==> src/rtl/decoder_scan_pkg.sv <==
// Shared types and helpers for the decoder scan controller.
// Optional build macro used by the top: DECODER_SCAN_DUTY_EN.
package decoder_scan_pkg;

  typedef enum logic [1:0] {
    IDLE  = 2'd0,
    BLANK = 2'd1,
    DRIVE = 2'd2
  } scan_state_t;

  // Inactive levels of the decoder enables (G1 active-high, G2A/G2B active-low)
  localparam logic G1_OFF   = 1'b0;
  localparam logic G2_OFF_N = 1'b1;

  // Index of the lowest set bit; returns 0 for an empty mask
  function automatic logic [2:0] lowest_set(input logic [7:0] mask);
    logic [2:0] idx;
    idx = 3'd0;
    for (int i = 7; i >= 0; i--) begin
      if (mask[i]) idx = 3'(i);
    end
    return idx;
  endfunction

endpackage

==> src/rtl/decoder_scan_ctrl_next_chan_sel.sv <==
// Combinational search for the next enabled channel strictly above the
// current one. last_o flags that no higher channel is enabled; next_o then
// simply echoes the current index.
module next_chan_sel (
  input  logic [7:0] mask_i,
  input  logic [2:0] cur_i,
  output logic [2:0] next_o,
  output logic       last_o
);

  // Scan from the top down so the closest higher set bit wins
  always_comb begin
    next_o = cur_i;
    last_o = 1'b1;
    for (int i = 7; i >= 0; i--) begin
      if (mask_i[i] && (3'(i) > cur_i)) begin
        next_o = 3'(i);
        last_o = 1'b0;
      end
    end
  end

endmodule

==> src/rtl/decoder_scan_ctrl.sv <==
// Scan controller in front of a 3-to-8 active-low decoder. Walks the set bits
// of a latched channel mask, blanking the decoder around every select change
// so decoded outputs never glitch.
// Optional build macro: DECODER_SCAN_DUTY_EN adds duty_i, which limits how
// many cycles of each dwell the decoder is actually enabled.
//
// state | meaning
// ------+-------------------------------------------------------------
// IDLE  | decoder disabled, waiting for start_i
// BLANK | select lines settled on a new channel, decoder still disabled
// DRIVE | decoder enabled on the current channel for the dwell period
module decoder_scan_ctrl
  import decoder_scan_pkg::*;
#(
  parameter int DWELL_CYCLES = 1000,
  parameter int BLANK_CYCLES = 4,
  parameter int CNT_W        = 16
) (
  input  logic             clk_i,
  input  logic             rst_i,
  input  logic             start_i,
  input  logic             stop_i,
  input  logic             continuous_i,
  input  logic [7:0]       chan_mask_i,
`ifdef DECODER_SCAN_DUTY_EN
  input  logic [CNT_W-1:0] duty_i,
`endif
  output logic             select_a_o,
  output logic             select_b_o,
  output logic             select_c_o,
  output logic             g1_en_o,
  output logic             g2a_en_n_o,
  output logic             g2b_en_n_o,
  output logic [2:0]       chan_o,
  output logic             busy_o,
  output logic             frame_done_o
);

  // The enables are registered from the next state, so a select update always
  // spends at least one cycle with the decoder off. With BLANK_CYCLES = 0 the
  // blank phase collapses to that single settling cycle.
  localparam int              BLANK_EFF  = (BLANK_CYCLES == 0) ? 1 : BLANK_CYCLES;
  localparam logic [CNT_W-1:0] DWELL_LOAD = CNT_W'(DWELL_CYCLES - 1);
  localparam logic [CNT_W-1:0] BLANK_LOAD = CNT_W'(BLANK_EFF - 1);
  localparam logic [CNT_W-1:0] CNT_ONE    = CNT_W'(1);

  scan_state_t      state_q, state_d;
  logic [CNT_W-1:0] cnt_q, cnt_d;
  logic [2:0]       chan_q, chan_d;
  logic [7:0]       mask_q, mask_d;
  logic             done_q, done_d;
  logic             en_q, en_d;
  logic             busy_q, busy_d;

  logic [2:0]       nxt_chan;
  logic             nxt_last;

`ifdef DECODER_SCAN_DUTY_EN
  logic [CNT_W-1:0] duty_q, duty_d;
  logic [CNT_W:0]   elapsed_d;
`endif

  next_chan_sel u_next_chan_sel (
    .mask_i (mask_q),
    .cur_i  (chan_q),
    .next_o (nxt_chan),
    .last_o (nxt_last)
  );

  // State, counter, channel and latched-mask registers
  always_ff @(posedge clk_i) begin
    if (rst_i) begin
      state_q <= IDLE;
      cnt_q   <= '0;
      chan_q  <= 3'd0;
      mask_q  <= 8'd0;
`ifdef DECODER_SCAN_DUTY_EN
      duty_q  <= '0;
`endif
    end else begin
      state_q <= state_d;
      cnt_q   <= cnt_d;
      chan_q  <= chan_d;
      mask_q  <= mask_d;
`ifdef DECODER_SCAN_DUTY_EN
      duty_q  <= duty_d;
`endif
    end
  end

  // Next-state logic: blank/dwell down-counter, channel stepping, frame end
  always_comb begin
    state_d = state_q;
    cnt_d   = cnt_q;
    chan_d  = chan_q;
    mask_d  = mask_q;
    done_d  = 1'b0;

    unique case (state_q)
      IDLE: begin
        if (start_i && !stop_i) begin
          if (chan_mask_i != 8'd0) begin
            mask_d  = chan_mask_i;
            chan_d  = lowest_set(chan_mask_i);
            state_d = BLANK;
            cnt_d   = BLANK_LOAD;
          end else begin
            // Empty frame completes immediately
            done_d = 1'b1;
          end
        end
      end

      BLANK: begin
        if (cnt_q == '0) begin
          state_d = DRIVE;
          cnt_d   = DWELL_LOAD;
        end else begin
          cnt_d = cnt_q - CNT_ONE;
        end
      end

      DRIVE: begin
        if (cnt_q != '0) begin
          cnt_d = cnt_q - CNT_ONE;
        end else if (!nxt_last) begin
          chan_d  = nxt_chan;
          state_d = BLANK;
          cnt_d   = BLANK_LOAD;
        end else begin
          done_d = 1'b1;
          if (continuous_i && (chan_mask_i != 8'd0)) begin
            mask_d  = chan_mask_i;
            chan_d  = lowest_set(chan_mask_i);
            state_d = BLANK;
            cnt_d   = BLANK_LOAD;
          end else begin
            // Selects hold on the last channel
            state_d = IDLE;
            cnt_d   = '0;
          end
        end
      end

      default: begin
        state_d = IDLE;
        cnt_d   = '0;
      end
    endcase

    // Abort: drop back to IDLE without a frame-done pulse, selects hold
    if (stop_i) begin
      state_d = IDLE;
      cnt_d   = '0;
      chan_d  = chan_q;
      mask_d  = mask_q;
      done_d  = 1'b0;
    end

`ifdef DECODER_SCAN_DUTY_EN
    // Duty is captured once per channel, on the way into DRIVE
    duty_d = ((state_q != DRIVE) && (state_d == DRIVE)) ? duty_i : duty_q;
`endif
  end

  // Output decode from the next state so every output is a flop
  always_comb begin
`ifdef DECODER_SCAN_DUTY_EN
    // Dwell cycles already spent in the cycle being decoded (0 on entry)
    elapsed_d = {1'b0, DWELL_LOAD} - {1'b0, cnt_d};
    en_d      = (state_d == DRIVE) && (elapsed_d < {1'b0, duty_d});
`else
    en_d      = (state_d == DRIVE);
`endif
    busy_d    = (state_d != IDLE);
  end

  // Registered decoder enable, busy and frame-done outputs
  always_ff @(posedge clk_i) begin
    if (rst_i) begin
      en_q   <= 1'b0;
      busy_q <= 1'b0;
      done_q <= 1'b0;
    end else begin
      en_q   <= en_d;
      busy_q <= busy_d;
      done_q <= done_d;
    end
  end

  assign select_a_o   = chan_q[0];
  assign select_b_o   = chan_q[1];
  assign select_c_o   = chan_q[2];
  assign chan_o       = chan_q;
  assign g1_en_o      = en_q ? ~G1_OFF   : G1_OFF;
  assign g2a_en_n_o   = en_q ? ~G2_OFF_N : G2_OFF_N;
  assign g2b_en_n_o   = en_q ? ~G2_OFF_N : G2_OFF_N;
  assign busy_o       = busy_q;
  assign frame_done_o = done_q;

endmodule
==> config.mk <==
export PLATFORM = ihp-sg13g2
export DESIGN_NAME = decoder_scan_ctrl
export DESIGN_NICKNAME = d
export VERILOG_FILES = /design/src/rtl/decoder_scan_pkg.sv /design/src/rtl/decoder_scan_ctrl_next_chan_sel.sv /design/src/rtl/decoder_scan_ctrl.sv
export SDC_FILE = /design/constraint.sdc
export NUM_CORES = 1
export LEC_CHECK = 0
export BUFFER_PORTS_ARGS = -buffer_cell sg13g2_buf_4
export CAP_MARGIN = 40
export CORE_UTILIZATION = 45
export DETAILED_ROUTE_END_ITERATION = 6
export GPL_ROUTABILITY_DRIVEN = 0
export HOLD_SLACK_MARGIN = 0.02
export PLACE_DENSITY_LB_ADDON = 0.1
export SETUP_SLACK_MARGIN = 0.2
export SYNTH_ARGS = -nofsm -noshare
export SYNTH_HDL_FRONTEND = slang
export SYNTH_SLANG_ARGS = --single-unit
export TNS_END_PERCENT = 20
==> constraint.sdc <==
create_clock -name clk_i -period 1.85 [get_ports clk_i]
set_clock_uncertainty 0.05 [all_clocks]
set_input_delay 0.37 -clock clk_i [delete_from_list [all_inputs] [get_ports clk_i]]
set_output_delay 0.37 -clock clk_i [all_outputs]
set_load 0.05 [all_outputs]
==> Word-level counts from Yosys, hierarchy flattened <==
Index checks and enable logic that the tools add are counted.
{ "totals": {"rom_bits": 0, "wordCells": 102, "latch_bits": 0, "output_inout_bits": 11, "regBits": 32, "n_memories": 0, "ram_bits": 0} }
{ "classes": {"bitwise_logic": 1, "eq_ne": 10, "n_reduce_logical": 20, "n_lt_le_gt_ge": 7, "multipliers": 0, "n_div": 0, "shift": 0, "muxes": 56, "n_addsub": 1} }
{ "op_table": {"columns": ["cell", "count"], "rows": [
  ["16-bit 2-to-1 mux", 4],
  ["3-bit 2-to-1 mux", 20],
  ["16-bit case mux with 3 select lines", 1],
  ["8-bit 2-to-1 mux", 5],
  ["16-bit logical NOT", 1],
  ["8-bit case mux with 2 select lines", 1],
  ["16-bit nonzero test", 1],
  ["16-bit by 1-bit subtractor with 16-bit output (second input constant)", 1],
  ["1-bit 2-to-1 mux", 15],
  ["2-bit 2-to-1 mux", 7],
  ["7-bit AND reduction", 2],
  ["3-bit > comparator (first input constant)", 4],
  ["2-bit inequality test (second input constant)", 5],
  ["1-bit logical AND", 9],
  ["9-bit by 2-bit inequality test with 1-bit output (second input constant)", 1],
  ["8-bit nonzero test", 1],
  ["2-bit by 3-bit > comparator with 1-bit output (first input constant)", 2],
  ["2-bit case mux with 3 select lines", 1],
  ["3-bit case mux with 2 select lines", 1],
  ["2-bit equality test (second input constant)", 2],
  ["2-bit nonzero test", 2],
  ["1-bit by 3-bit > comparator with 1-bit output (first input constant)", 1],
  ["3-bit inequality test (second input constant)", 1],
  ["2-bit by 1-bit equality test with 1-bit output (second input constant)", 1],
  ["6 further kinds", 6]
]} }

==> Longest topological paths before layout <==
Gate-level depths: netlist of run 1.
{ "logic_depth": {"word_depth": 14, "ltp_mapped": 8, "depth_no_buf": 6} }

==> Hierarchy <==
A second synthesis of run 1 with hierarchy kept.
{ "unflattened": {"cells_unflattened": 268, "area_unflattened_um2": 3868.3} }
{ "modules_own_cells": {"columns": ["mod", "instances", "seq_area_each_um2", "area_each_um2", "cells_per_inst"], "rows": [
  ["decoder_scan_ctrl", 1, 1518.7, 3527.2, 231],
  ["next_chan_sel", 1, 0.0, 341.1, 37]
]} }

==> Worst setup path after synthesis of run 1 <==
Ideal clock, no wire load.
{ "synth_timing": {"path_type": "register to register", "start": "register state_q[1]", "end": "register cnt_q[11]", "t_arrival_ns": 1.480, "n_path_buf": 2, "stages_incl_launch_ff": 9, "setup_ns": 0.129, "path_slack_ns": 0.191, "cell_sequence": "dfrbpq_1 buf_4 inv_1 nor2_1 nor2_1 buf_2 nor3_1 a21oi_1 o21ai_1"} }
{ "synth_between": {"elab_chain_cells": 3, "elab_cells_between_ends": 7, "classes_between": "eq/ne (4); mux (1); reduce/logical (2)"} }
{ "synth_lines": {"columns": ["element", "line_no", "source"], "rows": [
  ["start: declaration", "decoder_scan_ctrl.sv:47", "scan_state_t state_q, state_d;"],
  ["start signal: assignment", "decoder_scan_ctrl.sv:81", "state_q <= state_d;"],
  ["2-bit logical NOT", "decoder_scan_ctrl.sv:99", "unique case (state_q)"],
  ["2-bit inequality test (no source line)", null, null],
  ["2-bit AND reduction (no source line)", null, null],
  ["end signal: assignment", "decoder_scan_ctrl.sv:82", "cnt_q <= cnt_d;"],
  ["end: declaration", "decoder_scan_ctrl.sv:48", "logic [CNT_W-1:0] cnt_q, cnt_d;"]
]} }
Several ways; a longest one is shown, not always the timed one.
A chain may end at the register's enable or synchronous reset.

==> Worst setup path in the final report of run 1 <==
{ "layout_timing": {"start": "register cnt_q[7]", "end": "register mask_q[2]"} }
{ "layout_between": {"elab_chain_cells": 3} }
{ "layout_lines": {"columns": ["element", "line_no", "source"], "rows": [
  ["16-bit nonzero test", "decoder_scan_ctrl.sv:124", "if (cnt_q != '0) begin"],
  ["2-bit inequality test (no source line)", null, null],
  ["7-bit AND reduction (no source line)", null, null],
  ["end signal: assignment", "decoder_scan_ctrl.sv:84", "mask_q <= mask_d;"],
  ["end: declaration", "decoder_scan_ctrl.sv:50", "logic [7:0] mask_q, mask_d;"]
]} }
Every way passes these cells.

==> results of run 1 <==
## where the power goes
| group | total (mW) | internal [mW] | switching, mW |
|---|---|---|---|
| Clock | 0.341 | 0.181 | 0.161 |
| Sequential | 0.938 | 0.916 | 0.0214 |
| Combinational | 0.290 | 0.122 | 0.168 |
## critical path, stage by stage, from the launching register on
cell,delay (ns)
sg13g2_dfrbpq_1,0.20
sg13g2_nor3_1,0.22
sg13g2_nand2_2,0.14
sg13g2_or3_1,0.21
sg13g2_nor3_2,0.17
sg13g2_a21o_2,0.22
sg13g2_mux2_1,0.18
## per-stage QoR
stage | area (um2) | hold WS (ns) | setup slack (ns)
floorplan | 3860 | 0.219 | 0.233
global placement | 4180 | 0.238 | 0.201
detailed placement | 4180 | 0.242 | 0.163
CTS | 4320 | 0.254 | 0.231
global route | 4350 | 0.276 | 0.269
finish | 4350 | 0.251 | 0.350
## sequential cells by signal, summed over array words and instances, names as in the netlist
name,count
chan_o,3
mask_q,7
frame_done_o,1
state_q,2
cnt_q,16
busy_o,1
## cell families after synthesis
kind of cell,after synthesis
simple gates,122
compound gates,67
buf+inv,36
flops,30
mux,8
other cells,1
## final timing paths
| path | from | end | slack (ns) |
|---|---|---|---|
| setup / recovery | cnt_q[7] | mask_q[2] | 0.35 |
| hold / removal | cnt_q[6] | cnt_q[6] | 0.25 |
| setup reg to reg | cnt_q[7] | mask_q[2] | 0.35 |
| hold reg to reg | cnt_q[6] | cnt_q[6] | 0.25 |
## cell usage after synthesis, drive strengths merged (8+ instances only)
master	instances	area, um2
inv	23	125
nand2b	9	81.6
dfrbpq	30	1470
nor2	30	221
or2	8	74.4
mux2	8	145
a21oi	25	227
o21ai	30	272
nand2	16	123
nor2b	21	191
buf	12	120
nor3	16	160
## cell type report
class                   instances  area (um2)
clock buffers                   9         131
clock inverters                 2        10.9
fillers                       454        3410
inverters                      23         125
multi-input cells             197        1910
flip-flops and latches         30        1470
tie cells                      30         218
repair buffers                 42         479
## per-layer routing
metal	up-vias	routed length [um]
Metal5	-	0
Metal4	0	123
Metal3	20	3280
Metal2	844	3200
Metal1	1033	-
## what timing repair did
action / 4_1_cts / 5_1_grt
endpoints found under the setup margin: 0 / 7
setup buffers: 0 / 2
hold buffers: 0 / 0
gates resized for setup: 0 / 1
==> qor.log, run 1 <==
qor: power.peakVddDrop 0.00295 V
qor: min_path.timing.hold.worst.class register to register
qor: clock_network.tritoncts.num_buffers 9
qor: setup_path.r2r_cells 6
qor: job.max-cap-violations 0
qor: sta.grt_setup_unrepaired no
qor: power.powerDensity 361 nW/um2
qor: clock_network.cts_tree done
qor: die.floorplan.die.height 125 um
qor: sta.slew_viol_final 0
qor: route.post_drt_via_cell_ratio 5.70
qor: route.postRouteWirelength 6610 um
qor: yosys.ys_seq_area_frac 0.404
qor: grt.globalRouteOverflowTotal 0
qor: route.vias 1897
qor: die.design.portCount 24
qor: setup_path.path_max_fanout 7
qor: sta.max-slew-margin-rel 0.874
qor: yosys.ys_ff_latch 30
qor: grt.grt_pass1_vias 1915
qor: yosys.synth.lib_cells_used.distinct 32
qor: layout.num-nets-final 346
qor: sta.finalCritPeriodShare 0.811
qor: yosys.synthMuxAreaShare 0.0399
qor: layout.utilization 0.560
qor: placed_design.dp.final_hpwl 5270 um
qor: yosys.mappedNetlistArea 3640 um2
qor: yosys.syn_inst 264
qor: grt.global_route_wire_length_before_repair 10700 um
qor: yosys.post_synthesis_area_per_instance 13.8 um2
qor: outcome.outcome finished clean
qor: sta.max_freq 0.667 GHz
qor: route.dr.pass1.iters 4
qor: sta.setup-violations-final 0
qor: yosys.synthXorXnorAreaFrac 0
qor: clock_network.worstSkewPairLatency 0.22 ns
qor: route.detail_route.wl_per_cell 19.8 um
qor: grt.initial_antenna_violation_count 0
qor: grt.busiest_layer Metal2
qor: sta.pins_over_their_fanout_limit 0
qor: yosys.combinational_family_with_the_most_area_after_synthesis simple AND/OR/NAND/NOR gates
qor: die.design.die.area 15600 um2
qor: power.finalPower 1.57 mW
qor: sta.final_period_minus_worst_setup_slack 1.50 ns
qor: power.power_leakage 232 nW
qor: grt.gr-usage-metal2 0.146
qor: layout.layout.cells.most_common sg13g2_buf_4
qor: layout.antenna-diode-count 0
qor: sta.setup_tns 0 ns
qor: die.floorplan.core_area 7760 um2
qor: clock_network.clockBufferDepth 2
qor: die.die_w 125 um
qor: setup_path.worst-setup-path-type register to register
qor: min_path.hold_depth 2
qor: clock_network.clk_pin_slew 0.04 ns
qor: layout.post_layout_nonfiller_instances 333
qor: placed_design.placedCellCount 320
qor: layout.areaGrowthSynthToFinish 19.4%
qor: die.rows 23
qor: setup_path.endpoint_kind register
qor: layout.final_layout_size_suffix_gt1_frac 0.126
qor: grt.grt_use_total 0.0625
qor: route.ant_nets 0
qor: yosys.synth_compound_area_frac 0.179
qor: setup_path.timing.critical_path.from_type register
qor: grt.maximum_number_of_pins_on_one_net_before_global_route_repair 9
qor: route.drt_drc_violations_left 0
qor: die.taps 0
qor: grt.metal3_usage 0.108
qor: clock_network.clock_tree.htree_level_count 3
qor: clock_network.cts.sinks 30
qor: clock_network.ctsRootBufferMaster sg13g2_buf_4
qor: route.drt_iter0_drc 102
qor: die.initial_utilization 0.469
qor: setup_path.required_arrival_time_at_the_worst_endpoint 1.91 ns
qor: placed_design.number_of_input_and_output_port_buffers_inserted 23
qor: yosys.synth_simple_gate_area_share 0.304
qor: sta.finalHoldViolations 0
qor: yosys.ys_dominant_reg_cell sg13g2_dfrbpq_1
qor: setup_path.worst_ep_arrival_time 1.55 ns
qor: sta.tightestPinTransition 0.317 ns
qor: grt.groute.layer.metal4.usage 0
qor: yosys.yosys_warnings 1
qor: layout.highest_count_cells_in_the_layout_ignoring_fill_and_taps sg13g2_buf_4, sg13g2_o21ai_1, sg13g2_dfrbpq_1, sg13g2_tiehi, sg13g2_nor2_1
Note: power is estimated with default switching activity, not from simulation.
==> run 2, diff against run 1 <==
clock period = 1.4 ns   (was 1.85 ns; I/O delays follow)
==> run 2 against run 1 <==
Die area did not move; fmax rose by 16%; clock power rose by 45%; critical endpoint is now mask_q[6]; total power rose by 40%; core utilization rose by 5.8 points; critical path depth rose by 1; cell count rose by 13%; critical path type unchanged; sequential cell count did not move.
==> qor.log, run 2 (same netlist as run 1, synthesis figures left out) <==
qor: sta.grt_setup_unrepaired yes
qor: setup_path.worst_ep_arrival_time 1.36 ns
qor: sta.worst_slack 0.106 ns
qor: route.postRouteWirelength 7110 um
qor: die.die_w 125 um
qor: layout.antenna-diode-count 0
qor: sta.max_freq 0.773 GHz
qor: power.powerDensity 458 nW/um2
qor: clock_network.ctsRootBufferMaster sg13g2_buf_4
qor: layout.final.fill_count 441
qor: route.dr.pass1.iters 4
qor: sta.slew_viol_final 0
qor: sta.setup_tns 0 ns
qor: clock_network.cts.sinks 30
qor: clock_network.clock_tree.htree_level_count 3
qor: power.peakVddDrop 0.00414 V
qor: route.detail_route.wl_per_cell 18.9 um
qor: sta.pins_over_their_fanout_limit 0
qor: layout.final_layout_size_suffix_gt1_frac 0.184
qor: grt.globalRouteOverflowTotal 0
qor: setup_path.worst-setup-path-type register to register
qor: route.vias 2011
qor: route.drt_iter0_drc 69
qor: route.drt_drc_violations_left 0
qor: job.max-cap-violations 0
qor: die.design.die.area 15600 um2
qor: setup_path.path_max_fanout 7
qor: clock_network.hold_buffers 0
qor: setup_path.required_arrival_time_at_the_worst_endpoint 1.46 ns
qor: layout.largest_register cnt_q
qor: clock_network.clk_pin_slew 0.04 ns
qor: route.ant_nets 0
qor: route.post_drt_via_cell_ratio 5.35
qor: clock_network.worstSkewPairLatency 0.23 ns
qor: grt.initial_antenna_violation_count 0
qor: die.taps 0
qor: sta.finalHoldViolations 0
qor: die.floorplan.die.height 125 um
qor: layout.largest_reg_flops 16
qor: sta.max-slew-margin-rel 0.912
qor: setup_path.endpoint_kind register
qor: grt.grt_pass1_vias 2047
qor: sta.finalCritPeriodShare 0.924
qor: die.design.portCount 24
qor: grt.maximum_number_of_pins_on_one_net_before_global_route_repair 9
qor: clock_network.cts_tree done
qor: setup_path.timing.critical_path.from_type register
qor: min_path.timing.hold.worst.class register to register
qor: placed_design.dp.final_hpwl 5430 um
qor: die.initial_utilization 0.469
qor: clock_network.tritoncts.num_buffers 9
qor: placed_design.dpl_worst_slack -0.0714 ns
qor: layout.finalInstanceArea 4800 um2
qor: sta.tightestPinTransition 0.219 ns
qor: sta.setup-violations-final 0
qor: layout.areaGrowthSynthToFinish 31.8%
qor: die.rows 23
qor: layout.num-nets-final 385
qor: power.power_leakage 205 nW
qor: placed_design.number_of_input_and_output_port_buffers_inserted 23
qor: placed_design.placed_area 4480 um2
qor: layout.highest_count_cells_in_the_layout_ignoring_fill_and_taps sg13g2_buf_1, sg13g2_buf_4, sg13g2_o21ai_1, sg13g2_tiehi, sg13g2_nor2_1
qor: sta.final_period_minus_worst_setup_slack 1.29 ns
qor: grt.grt_use_total 0.0672
qor: grt.global_route_wire_length_before_repair 11700 um
qor: outcome.outcome finished clean
qor: clock_network.clockBufferDepth 2
qor: layout.layout.cells.most_common sg13g2_buf_1
qor: die.floorplan.core_area 7760 um2
[run 2: per-stage QoR]
step | std cells | utilization | total power [mW] | hold WS, ns
floorplan | 293 | - | 1.53 | 0.219
detailed placement | 351 | 0.577 | 1.66 | 0.247
finish | 376 | 0.619 | 2.20 | 0.253
CTS | 370 | 0.605 | 2.17 | 0.257
global placement | 351 | 0.577 | 1.66 | 0.243
global route | 376 | 0.619 | 2.30 | 0.262
[run 2: metal layers]
metal / wire (um) / track usage
Metal4: 128 / 0
Metal3: 3370 / 0.111
Metal5: 0 / 0
Metal2: 3610 / 0.164
[run 2: timing repair]
| action | CTS | global route |
|---|---|---|
| gates resized for setup | 5 | 11 |
| pin swaps | 1 | 9 |
| endpoints found under the setup margin | 29 | 30 |
| setup buffers | 4 | 6 |
| hold endpoints to repair | 0 | 0 |
[run 2: area by class of cell]
type                       instances  area (um2)  share of cell area
clock inverter                     2        10.9             0.00227
inverter                          23         131              0.0272
clock buffer                      13         160              0.0333
tie                               30         218              0.0454
sequential                        30        1480               0.309
timing repair buffer              81         818               0.170
multi-input combinational        197        1980               0.413
[run 2: path summary, 6_finish.rpt]
check	from	end	slack, ns	depth (start not counted)
setup reg to reg	cnt_q[1]	mask_q[6]	0.11	7
setup / recovery	cnt_q[1]	mask_q[6]	0.11	7
hold / removal	cnt_q[15]	cnt_q[15]	0.25	1
hold reg to reg	cnt_q[15]	cnt_q[15]	0.25	1
[run 2: worst max-delay path, stage by stage, from the launching register on]
cell and delay, ns:
sg13g2_dfrbpq_2 0.19, sg13g2_nor4_2 0.19, sg13g2_nand2_2 0.09, sg13g2_or3_1 0.19, sg13g2_nor3_2 0.09, sg13g2_a21o_1 0.14
sg13g2_buf_8 0.09, sg13g2_mux2_1 0.15
[run 2: where the power goes]
group | internal [mW] | total, mW | switching, mW
Sequential | 1.21 | 1.24 | 0.0299
Combinational | 0.212 | 0.458 | 0.245
Clock | 0.271 | 0.496 | 0.225
Total | 1.70 | 2.20 | 0.500
==> run 3, diff against run 2 <==
RECOVER_POWER = 25   (was default)
==> run 3 against run 2 <==
First-iteration DRC count is 13% higher; worst setup slack hardly changed; fmax hardly changed; die area stayed put; via count stayed put; clock power hardly changed; largest power group unchanged.
==> qor.log, run 3 (same netlist as run 1, synthesis figures left out) <==
qor: outcome.outcome finished clean
qor: die.rows 23
qor: route.post_drt_via_cell_ratio 5.35
qor: layout.highest_count_cells_in_the_layout_ignoring_fill_and_taps sg13g2_buf_1, sg13g2_o21ai_1, sg13g2_tiehi
qor: layout.largest_reg_flops 16
qor: power.switching_share 0.228
qor: layout.layout.cells.most_common sg13g2_buf_1
qor: placed_design.dp.final_hpwl 5430 um
qor: clock_network.clock_tree.htree_level_count 3
qor: die.design.die.area 15600 um2
qor: grt.global_route_wire_length_before_repair 11700 um
qor: sta.slew_viol_final 0
qor: sta.max_freq 0.773 GHz
qor: route.postRouteWirelength 7100 um
qor: power.cell_int_power 1.69 mW
qor: power.finalPower 2.19 mW
qor: clock_network.clockBufferDepth 2
qor: route.vias 2011
qor: sta.grt_setup_unrepaired yes
qor: setup_path.timing.critical_path.from_type register
qor: route.drt_drc_violations_left 0
qor: clock_network.cts_tree done
qor: job.max-cap-violations 0
qor: sta.finalCritPeriodShare 0.924
qor: die.floorplan.core_area 7760 um2
qor: setup_path.r2r_cells 7
qor: layout.final.fill_count 446
qor: placed_design.placed_area 4480 um2
qor: setup_path.critical_path_cell_count 7
qor: route.drt_iter0_drc 78
qor: setup_path.required_arrival_time_at_the_worst_endpoint 1.46 ns
qor: placed_design.number_of_input_and_output_port_buffers_inserted 23
qor: setup_path.crit_start cnt_q[1]
qor: power.comb_power_share 0.205
qor: sta.final_period_minus_worst_setup_slack 1.29 ns
qor: layout.areaGrowthSynthToFinish 30.0%
qor: sta.max-slew-margin-rel 0.911
qor: die.initial_utilization 0.469
qor: power.power.sequential.fraction 0.569
qor: layout.antenna-diode-count 0
qor: layout.utilization 0.610
qor: layout.num-nets-final 385
qor: setup_path.register_to_register_setup_slack 0.11 ns
qor: setup_path.worst-path-buf-inv 1
qor: route.dr.pass1.iters 4
qor: min_path.timing.hold.worst.class register to register
qor: die.floorplan.die.height 125 um
qor: power.clock_power_share 0.226
qor: sta.setup-violations-final 0
qor: setup_path.crit-reg2reg-launch cnt_q[1]
qor: grt.globalRouteOverflowTotal 0
qor: placed_design.dpl_worst_slack -0.0714 ns
qor: clock_network.tritoncts.num_buffers 9
qor: clock_network.clk_pin_slew 0.04 ns
qor: layout.largest_register cnt_q
qor: grt.grt_use_total 0.0672
qor: setup_path.worst_ep_arrival_time 1.35 ns
qor: setup_path.path_max_fanout 7
qor: route.ant_nets 0
qor: setup_path.critical-path-slowest-cell sg13g2_dfrbpq_2
qor: sta.finalHoldViolations 0
qor: layout.final_layout_size_suffix_gt1_frac 0.160
qor: grt.maximum_number_of_pins_on_one_net_before_global_route_repair 9
qor: power.power_leakage 207 nW
qor: setup_path.reg2reg_to mask_q[6]
qor: power.powerDensity 462 nW/um2
qor: clock_network.hold_buffers 0
qor: setup_path.critical_path.cell_chain nor4_2 > nand2_2 > or3_1 > nor3_2 > a21o_1 > buf_8 > mux2_1
qor: setup_path.critical_path.max_stage_delay 0.19 ns
qor: sta.tightestPinTransition 0.224 ns
qor: sta.worst_slack 0.106 ns
qor: die.design.portCount 24
qor: clock_network.cts.sinks 30
qor: grt.grt_pass1_vias 2047
qor: die.taps 0
qor: sta.pins_over_their_fanout_limit 0
qor: power.p_sw 0.498 mW
qor: clock_network.worstSkewPairLatency 0.23 ns
qor: setup_path.endpoint_kind register
qor: clock_network.ctsRootBufferMaster sg13g2_buf_4
qor: grt.initial_antenna_violation_count 0
qor: die.die_w 125 um
qor: setup_path.timing.critical_path.max_delay_family simple AND/OR/NAND/NOR gates
qor: layout.finalInstanceArea 4740 um2
qor: power.peakVddDrop 0.00416 V
qor: route.detail_route.wl_per_cell 18.9 um
qor: setup_path.worst-setup-path-type register to register
qor: setup_path.crit_path_to mask_q[6]
## run 3: cell types whose count changed in the layout (fill, tap and decap cells not counted)
| cell | delta |
|---|---|
| sg13g2_buf_4 | -9 |
| sg13g2_buf_1 | +9 |
## run 3: metal layers
layer / wire (um) / vias to the layer above / GRT usage
Metal1: - / 1117 / -
Metal2: 3610 / 865 / 0.164
Metal3: 3370 / 29 / 0.111
Metal4: 128 / 0 / 0
Metal5: 0 / - / 0
## run 3: worst reg2reg max path: stages, from the launching register on
cell and delay (ns):
sg13g2_dfrbpq_2 0.19, sg13g2_nor4_2 0.19, sg13g2_nand2_2 0.09, sg13g2_or3_1 0.19, sg13g2_nor3_2 0.09, sg13g2_a21o_1 0.14, sg13g2_buf_8 0.09, sg13g2_mux2_1 0.15
## run 3: layout make-up
class | instances | area [um2] | share of cell area
Multi-Input combinational cell | 197 | 1980 | 0.418
Clock buffer | 13 | 160 | 0.0337
Tie cell | 30 | 218 | 0.0460
Sequential cell | 30 | 1480 | 0.313
Clock inverter | 2 | 10.9 | 0.00230
Timing Repair Buffer | 81 | 753 | 0.159
Inverter | 23 | 131 | 0.0276
## run 3: power groups by stage
stage	clock network (mW)	registers, mW	logic (mW)
4_1_cts	0.507	1.24	0.420
3_5_place_dp	0	1.26	0.406
5_1_grt	0.546	1.25	0.492
6_report	0.495	1.24	0.448
3_3_place_gp	0	1.26	0.406
2_1_floorplan	0	1.26	0.267
## run 3: worst min-delay path by stage
stage / start / end / slack [ns] / depth (start not counted)
6_report: cnt_q[15] / cnt_q[15] / 0.25 / 1
5_1_grt: rst_i / mask_q[7] / 0.26 / 3
4_1_cts: start_i / frame_done_o / 0.26 / 5
3_5_place_dp: cnt_q[6] / cnt_q[6] / 0.25 / 2
3_3_place_gp: cnt_q[6] / cnt_q[6] / 0.24 / 2
2_1_floorplan: cnt_q[15] / cnt_q[15] / 0.22 / 1
## run 3: metrics by stage
step,std cells,hold slack [ns],TNS (ns)
finish,376,0.253,0
global route,376,0.262,0
CTS,370,0.257,0
detailed placement,351,0.247,-0.716
global placement,351,0.243,-0.256
floorplan,293,0.219,0
## run 3: repair_timing
item | CTS | global route
pin swaps | 1 | 9
endpoints found under the setup margin | 29 | 30
setup buffers | 4 | 6
gates resized for setup | 5 | 11
